<file path="config.mk">
export PLATFORM = ihp-sg13g2
export DESIGN_NAME = led_scheduler_flat
export DESIGN_NICKNAME = d
export VERILOG_FILES = /design/src/rtl/led_sched_pkg.sv /design/src/rtl/led_scheduler_if.sv /design/src/rtl/tick_gen.sv /design/src/rtl/led_scheduler.sv /design/src/flat_wrapper.sv
export SDC_FILE = /design/constraint.sdc
export NUM_CORES = 1
export LEC_CHECK = 0
export BUFFER_PORTS_ARGS = -buffer_cell sg13g2_buf_4
export CAP_MARGIN = 20
export CORE_MARGIN = 30
export CORE_UTILIZATION = 59
export DETAILED_ROUTE_END_ITERATION = 10
export PLACE_DENSITY = 0.94
export SLEW_MARGIN = 20
export SYNTH_ARGS = -nofsm -noshare
export SYNTH_HDL_FRONTEND = slang
export SYNTH_SLANG_ARGS = --single-unit
</file>
<file path="constraint.sdc">
create_clock -name clk_i -period 3.79 [get_ports clk_i]
set_input_delay 0.758 -clock clk_i [delete_from_list [all_inputs] [get_ports clk_i]]
set_output_delay 0.758 -clock clk_i [all_outputs]
set_load 0.01 [all_outputs]
</file>
<file path="src/rtl/led_sched_pkg.sv">
// Shared types for the LED scheduler: LED word width and FSM state encoding.
package led_sched_pkg;

    localparam int unsigned LED_W = 8;

    typedef logic [LED_W-1:0] led_t;

    typedef enum logic {
        S_IDLE = 1'b0,
        S_OWN  = 1'b1
    } state_e;

endpackage : led_sched_pkg

</file>
<file path="src/rtl/led_scheduler_if.sv">
// Bus between the pattern requesters and the LED scheduler.
//   req_i   : per-requester level request (requester -> scheduler)
//   pat_i   : per-requester 8-bit pattern, packed [N_REQ-1:0][7:0]
//   grant_o : one-hot current owner, zero when idle
//   busy_o  : high while an owner holds the LEDs
//   tick_o  : one-cycle dwell time-base pulse
//   led_o   : registered LED drive
interface led_scheduler_if
    import led_sched_pkg::*;
#(
    parameter int unsigned N_REQ = 4
);

    logic [N_REQ-1:0]            req_i;
    logic [N_REQ-1:0][LED_W-1:0] pat_i;
    logic [N_REQ-1:0]            grant_o;
    logic                        busy_o;
    logic                        tick_o;
    led_t                        led_o;

    // Requester side (or a testbench) drives requests and patterns.
    modport master (
        output req_i,
        output pat_i,
        input  grant_o,
        input  busy_o,
        input  tick_o,
        input  led_o
    );

    // Scheduler side.
    modport slave (
        input  req_i,
        input  pat_i,
        output grant_o,
        output busy_o,
        output tick_o,
        output led_o
    );

endinterface : led_scheduler_if

</file>
<file path="src/rtl/tick_gen.sv">
// Free-running prescaler producing the dwell time base.
//   clk_i  : system clock
//   rst_i  : synchronous active-high reset
//   tick_o : registered one-cycle pulse, high while the count sits at TICK_DIV-1
module tick_gen #(
    parameter int unsigned TICK_DIV = 12_500_000
) (
    input  logic clk_i,
    input  logic rst_i,
    output logic tick_o
);

    localparam int unsigned CNT_W = (TICK_DIV > 1) ? $clog2(TICK_DIV) : 1;

    logic [CNT_W-1:0] cnt_q;
    logic [CNT_W-1:0] cnt_d;
    logic             tick_d;

    // Next count wraps at TICK_DIV-1; tick is decoded from the next count so
    // the registered pulse lines up with the cycle where the count is TICK_DIV-1.
    always_comb begin
        cnt_d  = cnt_q + CNT_W'(1);
        if (cnt_q == CNT_W'(TICK_DIV - 1)) begin
            cnt_d = '0;
        end
        tick_d = (cnt_d == CNT_W'(TICK_DIV - 1));
    end

    always_ff @(posedge clk_i) begin
        if (rst_i) begin
            cnt_q  <= '0;
            tick_o <= 1'b0;
        end else begin
            cnt_q  <= cnt_d;
            tick_o <= tick_d;
        end
    end

endmodule : tick_gen

</file>
<file path="src/rtl/led_scheduler.sv">
// Round-robin time-multiplexer of the 8-LED bank between N_REQ requesters,
// with a tick-based dwell limit per grant.
//   clk_i : system clock
//   rst_i : synchronous active-high reset
//   bus   : slave side of led_scheduler_if (req_i, pat_i in; grant_o,
//           busy_o, tick_o, led_o out, all outputs registered)
module led_scheduler
    import led_sched_pkg::*;
#(
    parameter int unsigned N_REQ    = 4,
    parameter int unsigned TICK_DIV = 12_500_000,
    parameter int unsigned DWELL    = 4,
    parameter led_t        IDLE_PAT = 8'h00
) (
    input  logic            clk_i,
    input  logic            rst_i,
    led_scheduler_if.slave  bus
);

    localparam int unsigned IDX_W = $clog2(N_REQ);
    localparam int unsigned DW_W  = $clog2(DWELL + 1);

    typedef logic [IDX_W-1:0] idx_t;
    typedef logic [N_REQ-1:0] vec_t;

    // First set bit of req, searching last+1, last+2, ... modulo N_REQ.
    function automatic idx_t rr_pick(input vec_t req, input idx_t last);
        idx_t pick;
        idx_t idx;
        logic found;
        pick  = last;
        found = 1'b0;
        for (int unsigned i = 1; i <= N_REQ; i++) begin
            idx = IDX_W'((32'(last) + i) % N_REQ);
            if (!found && req[idx]) begin
                pick  = idx;
                found = 1'b1;
            end
        end
        return pick;
    endfunction

    logic tick;

    tick_gen #(
        .TICK_DIV (TICK_DIV)
    ) u_tick_gen (
        .clk_i  (clk_i),
        .rst_i  (rst_i),
        .tick_o (tick)
    );

    assign bus.tick_o = tick;

    state_e          state_q, state_d;
    idx_t            owner_q, owner_d;
    idx_t            ptr_q,   ptr_d;
    logic [DW_W-1:0] dwell_q, dwell_d;
    vec_t            grant_q, grant_d;
    led_t            led_q,   led_d;
    logic            busy_q,  busy_d;

    vec_t            others;
    idx_t            pick_idle;
    idx_t            pick_own;
    logic            expiry;

    // Requests other than the current owner; the owner is never re-picked on expiry.
    assign others    = bus.req_i & ~(N_REQ'(1) << owner_q);
    assign pick_idle = rr_pick(bus.req_i, ptr_q);
    assign pick_own  = rr_pick(others, ptr_q);
    assign expiry    = tick && (dwell_q == DW_W'(1));

    // Next-state and registered-output logic.
    always_comb begin
        state_d = state_q;
        owner_d = owner_q;
        ptr_d   = ptr_q;
        dwell_d = dwell_q;
        grant_d = '0;
        led_d   = IDLE_PAT;
        busy_d  = 1'b0;

        case (state_q)
            S_IDLE: begin
                if (|bus.req_i) begin
                    state_d = S_OWN;
                    owner_d = pick_idle;
                    ptr_d   = pick_idle;
                    dwell_d = DW_W'(DWELL);
                end
            end

            S_OWN: begin
                if (tick) begin
                    dwell_d = dwell_q - DW_W'(1);
                end
                // Release has priority, so release+expiry behaves as a release.
                if (!bus.req_i[owner_q]) begin
                    if (|others) begin
                        owner_d = pick_own;
                        ptr_d   = pick_own;
                        dwell_d = DW_W'(DWELL);
                    end else begin
                        state_d = S_IDLE;
                        dwell_d = '0;
                    end
                end else if (expiry) begin
                    if (|others) begin
                        owner_d = pick_own;
                        ptr_d   = pick_own;
                    end
                    dwell_d = DW_W'(DWELL);
                end
            end

            default: begin
                state_d = S_IDLE;
            end
        endcase

        // Grant and LED drive both derive from the next owner so they never disagree.
        if (state_d == S_OWN) begin
            grant_d = N_REQ'(1) << owner_d;
            led_d   = bus.pat_i[owner_d];
            busy_d  = 1'b1;
        end
    end

    always_ff @(posedge clk_i) begin
        if (rst_i) begin
            state_q <= S_IDLE;
            owner_q <= '0;
            ptr_q   <= IDX_W'(N_REQ - 1);
            dwell_q <= '0;
            grant_q <= '0;
            led_q   <= IDLE_PAT;
            busy_q  <= 1'b0;
        end else begin
            state_q <= state_d;
            owner_q <= owner_d;
            ptr_q   <= ptr_d;
            dwell_q <= dwell_d;
            grant_q <= grant_d;
            led_q   <= led_d;
            busy_q  <= busy_d;
        end
    end

    assign bus.grant_o = grant_q;
    assign bus.led_o   = led_q;
    assign bus.busy_o  = busy_q;

endmodule : led_scheduler

</file>
<file path="src/flat_wrapper.sv">
// flat-port wrapper written by rule: the top's interface ports become plain ports
module led_scheduler_flat import led_sched_pkg::*;
#(
    parameter int unsigned N_REQ    = 4,
    parameter int unsigned TICK_DIV = 12_500_000,
    parameter int unsigned DWELL    = 4,
    parameter led_t        IDLE_PAT = 8'h00
)
  (clk_i, rst_i, bus_req_i, bus_pat_i, bus_grant_o, bus_busy_o, bus_tick_o, bus_led_o);
  led_scheduler_if #(.N_REQ(N_REQ)) bus_i ();
  input  logic clk_i;
  input  logic rst_i;
  input wire logic [$bits(bus_i.req_i)-1:0] bus_req_i;
  input wire logic [$bits(bus_i.pat_i)-1:0] bus_pat_i;
  output wire logic [$bits(bus_i.grant_o)-1:0] bus_grant_o;
  output wire logic [$bits(bus_i.busy_o)-1:0] bus_busy_o;
  output wire logic [$bits(bus_i.tick_o)-1:0] bus_tick_o;
  output wire logic [$bits(bus_i.led_o)-1:0] bus_led_o;
  assign bus_i.req_i = bus_req_i;
  assign bus_i.pat_i = bus_pat_i;
  assign bus_grant_o = bus_i.grant_o;
  assign bus_busy_o = bus_i.busy_o;
  assign bus_tick_o = bus_i.tick_o;
  assign bus_led_o = bus_i.led_o;
  led_scheduler #(.N_REQ(N_REQ), .TICK_DIV(TICK_DIV), .DWELL(DWELL), .IDLE_PAT(IDLE_PAT)) u_core (.clk_i(clk_i), .rst_i(rst_i), .bus(bus_i));
endmodule
</file>
; Word-level counts from Yosys, hierarchy flattened
; Cells that the tools add are included.
[totals]
register_bits = 46
inputBits = 38
output_inout_bits = 14
wordCells = 107
[op_classes]
addsub = 6
order_cmp = 6
eq_ne = 6
n_shift = 2
muxes = 56
n_bitwise = 4
reduce_logical = 18
[ops]
columns = op, count
row1 = "equality test 24 bit, second input constant", 2
row2 = 2-to-1 mux 2 bit, 16
row3 = "adder 24 x 1 -> 24 bit, second input constant", 1
row4 = 2-to-1 mux 24 bit, 1
row5 = 2-to-1 mux 1 bit, 19
row6 = binary-select mux 1 bit (select 2 bit), 9
row7 = "< comparator 2 x 3 -> 1 bit, second input constant", 6
row8 = binary-select mux 8 bit (select 2 bit), 1
row9 = 2-to-1 mux 3 bit, 5
row10 = 2-to-1 mux 8 bit, 1
row11 = one-hot mux 2 bit (2 select lines), 2
row12 = OR reduction 4 bit, 2
row13 = "<< shifter 1 x 2 -> 4 bit, first input constant", 2
row14 = logical AND 1 bit, 7
row15 = zero test 1 bit, 6
row16 = one-hot mux 3 bit (2 select lines), 1
row17 = "adder 2 x 1 -> 2 bit, second input constant", 2
row18 = "adder 2 bit, second input constant", 2
row19 = AND 4 bit, 1
row20 = "!= test 4 bit, second input constant", 1
row21 = NOT 4 bit, 1
row22 = AND reduction 2 bit, 2
row23 = "equality test 3 x 1 -> 1 bit, second input constant", 1
row24 = "!= test 3 bit, second input constant", 1
row25 = other kinds (5), 6

; Depth between registers and ports, before layout
; Gate-level depths: netlist (run 1).
[logic_depth]
ltp_word = 21
mapped_depth = 11
ltp_nobuf = 8

; Modules after synthesis
; From an unflattened synthesis (run 1), not the netlist that was laid out.
[hier_totals]
cells_unflattened = 365
hier_area_um2 = 5628.1
[modules_own_cells]
columns = module, n_inst, cells_each, area_per_inst_um2, seq_area_each_um2
row1 = led_scheduler, 1, 229, 3229.4, 979.8
row2 = tick_gen, 1, 136, 2398.6, 1224.7

; Worst setup path before layout (run 1)
; OpenSTA, ideal clock, no wires.
[synth_timing]
path_type = input port to flip-flop
start = input port bus_req_i[3]
end = register u_core.led_q[3], in the netlist u_core.bus.led_o[3]
setup_ns = 0.118
t_arrival_ns = 1.997
required_ns = 3.672
slack_ns = 1.675
cell_stages = 11
path_buffers = 3
path_cell_list = buf_2 > mux4_1 > o21ai_1 > and4_1 > buf_1 > a21oi_1 > nor3_2 > buf_2 > mux2_1 > a22oi_1 > inv_1
[synth_between]
elab_chain_cells = 19
elab_cells_between_ends = 60
classes_between = mux: 43 / bitwise: 2 / reduce/logical: 15
[synth_lines]
columns = item, line_no
row1 = "start, declared", flat_wrapper.sv:13  ; input wire logic [$bits(bus_i.req_i)-1:0] bus_req_i;
row2 = AND 4 bit, led_scheduler.sv:69  ; assign others = bus.req_i & ~(N_REQ'(1) << owner_q);
row3 = binary-select mux 1 bit (select 2 bit), led_scheduler.sv:35  ; if (!found && req[idx]) begin
row4 = 2-to-1 mux 1 bit (implied by the code), led_scheduler.sv:35
row5 = 2-to-1 mux 1 bit, led_scheduler.sv:35
row6 = zero test 1 bit, led_scheduler.sv:35
row7 = logical AND 1 bit, led_scheduler.sv:35
row8 = 2-to-1 mux 1 bit, led_scheduler.sv:35
row9 = zero test 1 bit, led_scheduler.sv:35
row10 = [3 not listed], --
row11 = logical AND 1 bit, led_scheduler.sv:35
row12 = 2-to-1 mux 2 bit, led_scheduler.sv:35
row13 = 2-to-1 mux 2 bit, "led_scheduler.sv:100, led_scheduler.sv:109"
row14 = 2-to-1 mux 2 bit, led_scheduler.sv:108  ; end else if (expiry) begin
row15 = 2-to-1 mux 2 bit, led_scheduler.sv:99  ; if (!bus.req_i[owner_q]) begin
row16 = one-hot mux 2 bit (2 select lines), led_scheduler.sv:84  ; case (state_q)
row17 = binary-select mux 8 bit (select 2 bit), led_scheduler.sv:125  ; led_d = bus.pat_i[owner_d];
row18 = 2-to-1 mux 8 bit (implied by the code), led_scheduler.sv:125
row19 = "end signal, assigned", led_scheduler.sv:145  ; led_q <= led_d;
row20 = "end, declared", led_scheduler.sv:60  ; led_t led_q, led_d;
; Parallel ways exist; a longest one is shown, timed or not. The select of a mux whose other input is x is not followed.
; A chain may end at the register's enable or synchronous reset.

; Final worst setup path (run 1)
[layout_timing]
start = input port bus_req_i[0]
end = register u_core.led_q[0], in the netlist u_core.bus.led_o[0]
; Same word-level chain as after synthesis.

==> results.yml, run 1 <==
critical_path:
  crit_fanout: 8
  end_kind: "flop"
  r2r-end: "u_core.bus.led_o[0]"
  crit_start: "bus_req_i[0]"
  arrival_ns: 2.44
  r2r_cells: 11
  critPathRequiredTime_ns: 3.91
  worstSetupPathType: "primary input to flop"
  cp-start-kind: "primary input"
  r2r_start: "u_core.owner_q[1]"
  reg2reg_slack_ns: 1.72
drt:
  wl_metal4_um: 243
  avgRoutedWirePerCell_um: 23.3
  drc: 0
  vias: 2365
  wl_metal2_um: 5520
  antenna_left: 0
  drt_iter0_drc: 172
  dr_wl_metal3_um: 3830
  routed_wirelength_um: 9600
  dr.pass1.iters: 4
  vias_per_cell: 5.74
placement:
  port_buffers: 51
  dp.cells: 400
  gp_congestion: 0.559
  dp_hpwl_um: 7820
  place_area_um2: 5880
yosys:
  ys_types: 34
  yosysWarnings: 1
  synth.area.top_cells: "dfrbpq_1 46%, mux2_1 6.0%, nor2_1 5.5%"
  synthFlopType: "dfrbpq_1"
  ys_ff_latch: 45
  synth.most_common_cell: "dfrbpq_1"
  synth_area_leader_cell: "dfrbpq_1"
  synthCells: 305
  synth_top_area_share_pct: 45.5
  yosysSeqAreaShare_pct: 45.5
  synthesis.area_um2: 4840
  syn_area_per_cell_um2: 15.9
  synthTopCellsByCount: "45 x dfrbpq_1, 37 x nor2_1, 24 x nand2_1"
sta:
  finalSetupTns_ns: 0
  finalMaxSlewViolations: 0
  timing.final.crit_period_ns: 2.32
  rsz0062_at_grt: "no"
  drv_fanout: 0
  setup_viol: 0
  period_share_pct: 61.2
  finClkSkew_ns: 0.00251
  relSlewSlack_pct: 85.4
  worst_pin_slew_ns: 0.366
  hold_viol_final: 0
  max_freq_mhz: 431
clocking:
  clock_latency_ns: 0.23
  ctsRootBufferMaster: "buf_4"
  cts-htree-levels: 3
  cts_tree: "done"
  cts.sinks: 45
  clock_path_buffers: 2
  clk_pin_slew_ns: 0.04
  cts_hold_buf: 0
  cts-resized-gates: 0
  numCtsBuffers: 9
  cts_setup_buffers: 0
run:
  drv_cap: 0
worst_hold_path:
  hold-path-cell-count: 1
  hp-start: "u_core.u_tick_gen.cnt_q[0]"
  worstHoldPathType: "flop to flop"
  hold_end: "u_core.u_tick_gen.cnt_q[0]"
global_routing:
  grt_usage_pct: 5.97
  grt_max_degree: 9
  gr-total-overflow: 0
  antenna_found_initial: 0
  grt_pass1_vias: 2395
  grt_pass1_wl_um: 15000
power_and_ir_drop:
  swShare_pct: 19.6
  p_comb_share_pct: 19.1
  ir_drop_mv: 1.47
  seqPwrFrac_pct: 63.4
  clkPwrFrac_pct: 17.5
  internal_power_uw: 879
  p_sw_uw: 214
  power_per_cell_area_nw_per_um2: 181
  p_leak_uw: 0.149
  total_power_uw: 1090
layout:
  stdcell_count: 412
  syn_to_final_growth_pct: 24.6
  utilization_pct: 76.9
  fin_area_um2: 6030
  fin_nets: 449
  antenna_cells: 0
  drive_above_1_share_pct: 15.8
floorplanning:
  die_y_um: 151
  initial_core_util_pct: 61.7
  rows: 23
  io_pins: 52
  taps: 0
  dieWidth_um: 151
  core_area_um2: 7850
  dieArea_um2: 22700
status:
  status: "completed"
## per-stage QoR
step	worst slack [ns]	hold slack (ns)
after floorplan	1.68	0.272
after global placement	1.31	0.298
after detailed placement	1.23	0.305
after CTS	1.48	0.318
after global routing	1.34	0.341
final	1.47	0.322
## power groups by stage
stage / logic (uW) / clock network (uW) / registers (uW)
after floorplan: 132 / 0 / 700
after global placement: 201 / 0 / 699
after detailed placement: 207 / 0 / 701
after CTS: 208 / 199 / 692
after global routing: 227 / 214 / 694
final: 209 / 192 / 693
## layer usage
metal   global-route usage [%]  vias up  share of wire (%)
Metal3                    8.67       69                 40
Metal5                       0        -               0.10
Metal2                    16.1     1046                 57
Metal4                       0        4                2.5
Metal1                       -     1246                  -
## sequential cells by signal (all words and copies together), names as in the netlist
signal,flops
u_core.bus.busy_o,1
u_core.bus.grant_o,4
u_core.bus.led_o,8
u_core.dwell_q,3
u_core.owner_q,2
u_core.ptr_q,2
u_core.u_tick_gen.cnt_q,24
u_core.u_tick_gen.tick_o,1
## final cells by class
class,count,area (um^2)
Timing Repair Buffer,67,856
Inverter,20,109
Clock inverter,3,16.3
Clock buffer,9,131
Fill cell,345,1820
Tie cell,45,327
Multi-Input combinational cell,223,2390
Sequential cell,45,2200
## cell usage in the layout, fill, tap and decap left out, types with 2 or more instances in the layout
| master | count |
|---|---|
| and2_1 | 11 |
| nor4_1 | 4 |
| nand3_1 | 6 |
| and4_1 | 4 |
| a221oi_1 | 5 |
| nor2_1 | 37 |
| xnor2_1 | 12 |
| nand2b_1 | 8 |
| buf_4 | 60 |
| nor2_2 | 2 |
| or3_1 | 3 |
| and3_1 | 6 |
| a21oi_1 | 13 |
| mux2_1 | 16 |
| tiehi | 45 |
| o21ai_1 | 17 |
| inv_1 | 23 |
| buf_1 | 16 |
| dfrbpq_1 | 45 |
| a21o_1 | 4 |
| nor2b_1 | 10 |
| a22oi_1 | 9 |
| nand4_1 | 7 |
| or2_1 | 4 |
| nand2_1 | 24 |
| nor3_1 | 3 |
| nand3b_1 | 3 |
| xor2_1 | 10 |
## worst max-delay path, stage by stage
cell and delay (ns):
buf_4 0.06, buf_1 0.13, mux4_1 0.26, o21ai_1 0.06, and4_1 0.22, a21oi_1 0.10, nor3_2 0.23, buf_1 0.26
mux2_1 0.21, a22oi_1 0.09, inv_1 0.04
## kinds of logic (layout without fill, tap and decap cells)
kind of cell | after synthesis | count (layout) | share of synthesized area (%)
simple gates | 136 | 136 | 25.7
mux | 17 | 17 | 6.78
xor+xnor | 22 | 22 | 6.60
flops | 45 | 45 | 45.5
compound gates | 48 | 48 | 10.2
other cells | 1 | 45 | 0.150
buf+inv | 36 | 99 | 5.02
## how the worst max path moves through the flow
stage / to / slack [ns] / cells after the start
after floorplan: u_core.bus.led_o[3] / 1.68 / 11
after global placement: u_core.bus.led_o[7] / 1.31 / 11
after detailed placement: u_core.bus.led_o[5] / 1.23 / 11
after CTS: u_core.bus.led_o[5] / 1.48 / 11
after global routing: u_core.bus.led_o[0] / 1.34 / 11
final: u_core.bus.led_o[0] / 1.47 / 11
Note: power is estimated with default switching activity, not from simulation.
==> run 2: changes to the inputs <==
--- a/config.mk
+++ b/config.mk
@@ -8,9 +8,9 @@
 export BUFFER_PORTS_ARGS = -buffer_cell sg13g2_buf_4
 export CAP_MARGIN = 20
 export CORE_MARGIN = 30
-export CORE_UTILIZATION = 59
+export CORE_UTILIZATION = 57
 export DETAILED_ROUTE_END_ITERATION = 10
-export PLACE_DENSITY = 0.94
+export PLACE_DENSITY = 0.91
 export SLEW_MARGIN = 20
 export SYNTH_ARGS = -nofsm -noshare
 export SYNTH_HDL_FRONTEND = slang
==> constraint.sdc (replaced) <==
create_clock -name clk_i -period 2.4 [get_ports clk_i]
set_input_delay 0.48 -clock clk_i [delete_from_list [all_inputs] [get_ports clk_i]]
set_output_delay 0.48 -clock clk_i [all_outputs]
set_load 0.01 [all_outputs]
==> run 2 against run 1 <==
Sequential cell count unchanged. Final area grew 0.63%. Wire length up 2.2%. Die area increased by 2.1%. Register-to-register slack got worse by 1.3 ns. Non-clock buffer count increased by 3. Global-route usage down 0.18 points.
==> results.yml, run 2 (same netlist as run 1, synthesis figures left out) <==
layout:
  top_register: "u_core.u_tick_gen.cnt_q"
  final_common_cell: "buf_4"
  antenna_cells: 0
  fill_cells: 352
  fin_nets: 452
  drive_above_1_share_pct: 15.9
  fin_area_um2: 6070
  largest_reg_flops: 24
  mostFrequentLayoutCells: "60 x buf_4, 45 x dfrbpq_1, 45 x tiehi, 37 x nor2_1, 24 x nand2_1"
  utilization_pct: 72.9
  syn_to_final_growth_pct: 25.3
global_routing:
  grt_pass1_wl_um: 15300
  grt_max_degree: 9
  grt_usage_pct: 5.79
  antenna_found_initial: 0
  grt_pass1_vias: 2345
  gr-total-overflow: 0
critical_path:
  arrival_ns: 2.11
  crit_chain: "buf_1, buf_1, nand2b_1, or3_1, and4_1, and3_1, nor3_2, buf_1, mux2_1, a22oi_1, inv_1"
  cp-start-kind: "flop"
  cp_common_cell: "buf_1"
  slowest_delay_ns: 0.27
  worstSetupPathType: "flop to flop"
  crit_fanout: 8
  end_kind: "flop"
  critPathRequiredTime_ns: 2.51
  cp_slowest_cell: "nor3_2"
sta:
  relSlewSlack_pct: 87.9
  drv_fanout: 0
  finClkSkew_ns: 0.00302
  finalWorstSetupSlack_ns: 0.400
  rsz0062_at_grt: "no"
  hold_viol_final: 0
  timing.final.crit_period_ns: 2.00
  finalMaxSlewViolations: 0
  period_share_pct: 83.3
  finalSetupTns_ns: 0
  setup_viol: 0
  worst_pin_slew_ns: 0.303
  max_freq_mhz: 500
floorplanning:
  core_area_um2: 8320
  initial_core_util_pct: 58.2
  dieWidth_um: 152
  taps: 0
  io_pins: 52
  dieArea_um2: 23200
  rows: 24
  die_y_um: 152
power_and_ir_drop:
  p_comb_share_pct: 19.7
  clkPwrFrac_pct: 17.4
  power_per_cell_area_nw_per_um2: 287
  p_leak_uw: 0.183
  p_sw_uw: 341
  internal_power_uw: 1400
  ir_drop_mv: 1.83
  swShare_pct: 19.6
  seqPwrFrac_pct: 62.9
clocking:
  cts-resized-gates: 0
  cts-htree-levels: 3
  cts.sinks: 45
  cts_setup_buffers: 0
  numCtsBuffers: 9
  clock_latency_ns: 0.22
  clk_pin_slew_ns: 0.05
  ctsRootBufferMaster: "buf_4"
  cts_hold_buf: 0
  clock_path_buffers: 2
  cts_tree: "done"
worst_hold_path:
  worstHoldPathType: "flop to flop"
placement:
  place_area_um2: 5920
  dp_hpwl_um: 8030
  port_buffers: 51
  dpl_worst_slack_ns: 0.282
  gp_congestion: 0.532
drt:
  drt_iter0_drc: 184
  antenna_left: 0
  dr_wl_metal3_um: 3640
  drc: 0
  vias: 2368
  routed_wirelength_um: 9810
  dr.pass1.iters: 4
  avgRoutedWirePerCell_um: 23.6
  wl_metal4_um: 331
  wl_metal2_um: 5840
  vias_per_cell: 5.71
status:
  status: "completed"
run:
  drv_cap: 0
[run 2: area by class of cell]
type	instances	area, um^2	share of cell area, %
inverters	20	109	1.79
repair buffers	70	894	14.7
multi-input cells	223	2390	39.3
flip-flops and latches	45	2200	36.3
clock inverters	3	16.3	0.269
clock buffers	9	131	2.15
tie cells	45	327	5.38
[run 2: routing by layer]
metal / GRT usage (%) / share of wire [%]
Metal4: 0 / 3.4
Metal5: 0 / 0
Metal2: 16.6 / 60
Metal3: 7.62 / 37
[run 2: metrics by stage]
stage	instances	total power, uW	hold slack, ns
2_1_floorplan	349	1310	0.272
3_3_place_gp	403	1430	0.299
3_5_place_dp	403	1450	0.302
4_1_cts	415	1740	0.315
5_1_grt	415	1800	0.335
6_report	415	1740	0.313
[run 2: path summary, 6_finish.rpt]
path,from,endpoint,depth (start not counted),slack [ns]
min,u_core.u_tick_gen.cnt_q[0],u_core.u_tick_gen.cnt_q[0],1,0.31
max reg2reg,u_core.owner_q[1],u_core.bus.led_o[4],11,0.40
min reg2reg,u_core.u_tick_gen.cnt_q[0],u_core.u_tick_gen.cnt_q[0],1,0.31
max,u_core.owner_q[1],u_core.bus.led_o[4],11,0.40
[run 2: power groups by stage]
stage / logic (uW) / clock network (uW) / registers, uW
detailed placement: 340 / 0 / 1110
CTS: 343 / 308 / 1090
global placement: 329 / 0 / 1100
finish: 343 / 302 / 1090
global route: 372 / 335 / 1100
floorplan: 208 / 0 / 1110
[run 2: critical path, delay by kind of cell (launching register included)]
kind,cells,cell delay (ns)
AO/OA/AOI/OAI,1,0.11
buffers and inverters,4,0.54
flip-flops,1,0.23
multiplexers,1,0.17
AND/OR/NAND/NOR,5,0.84
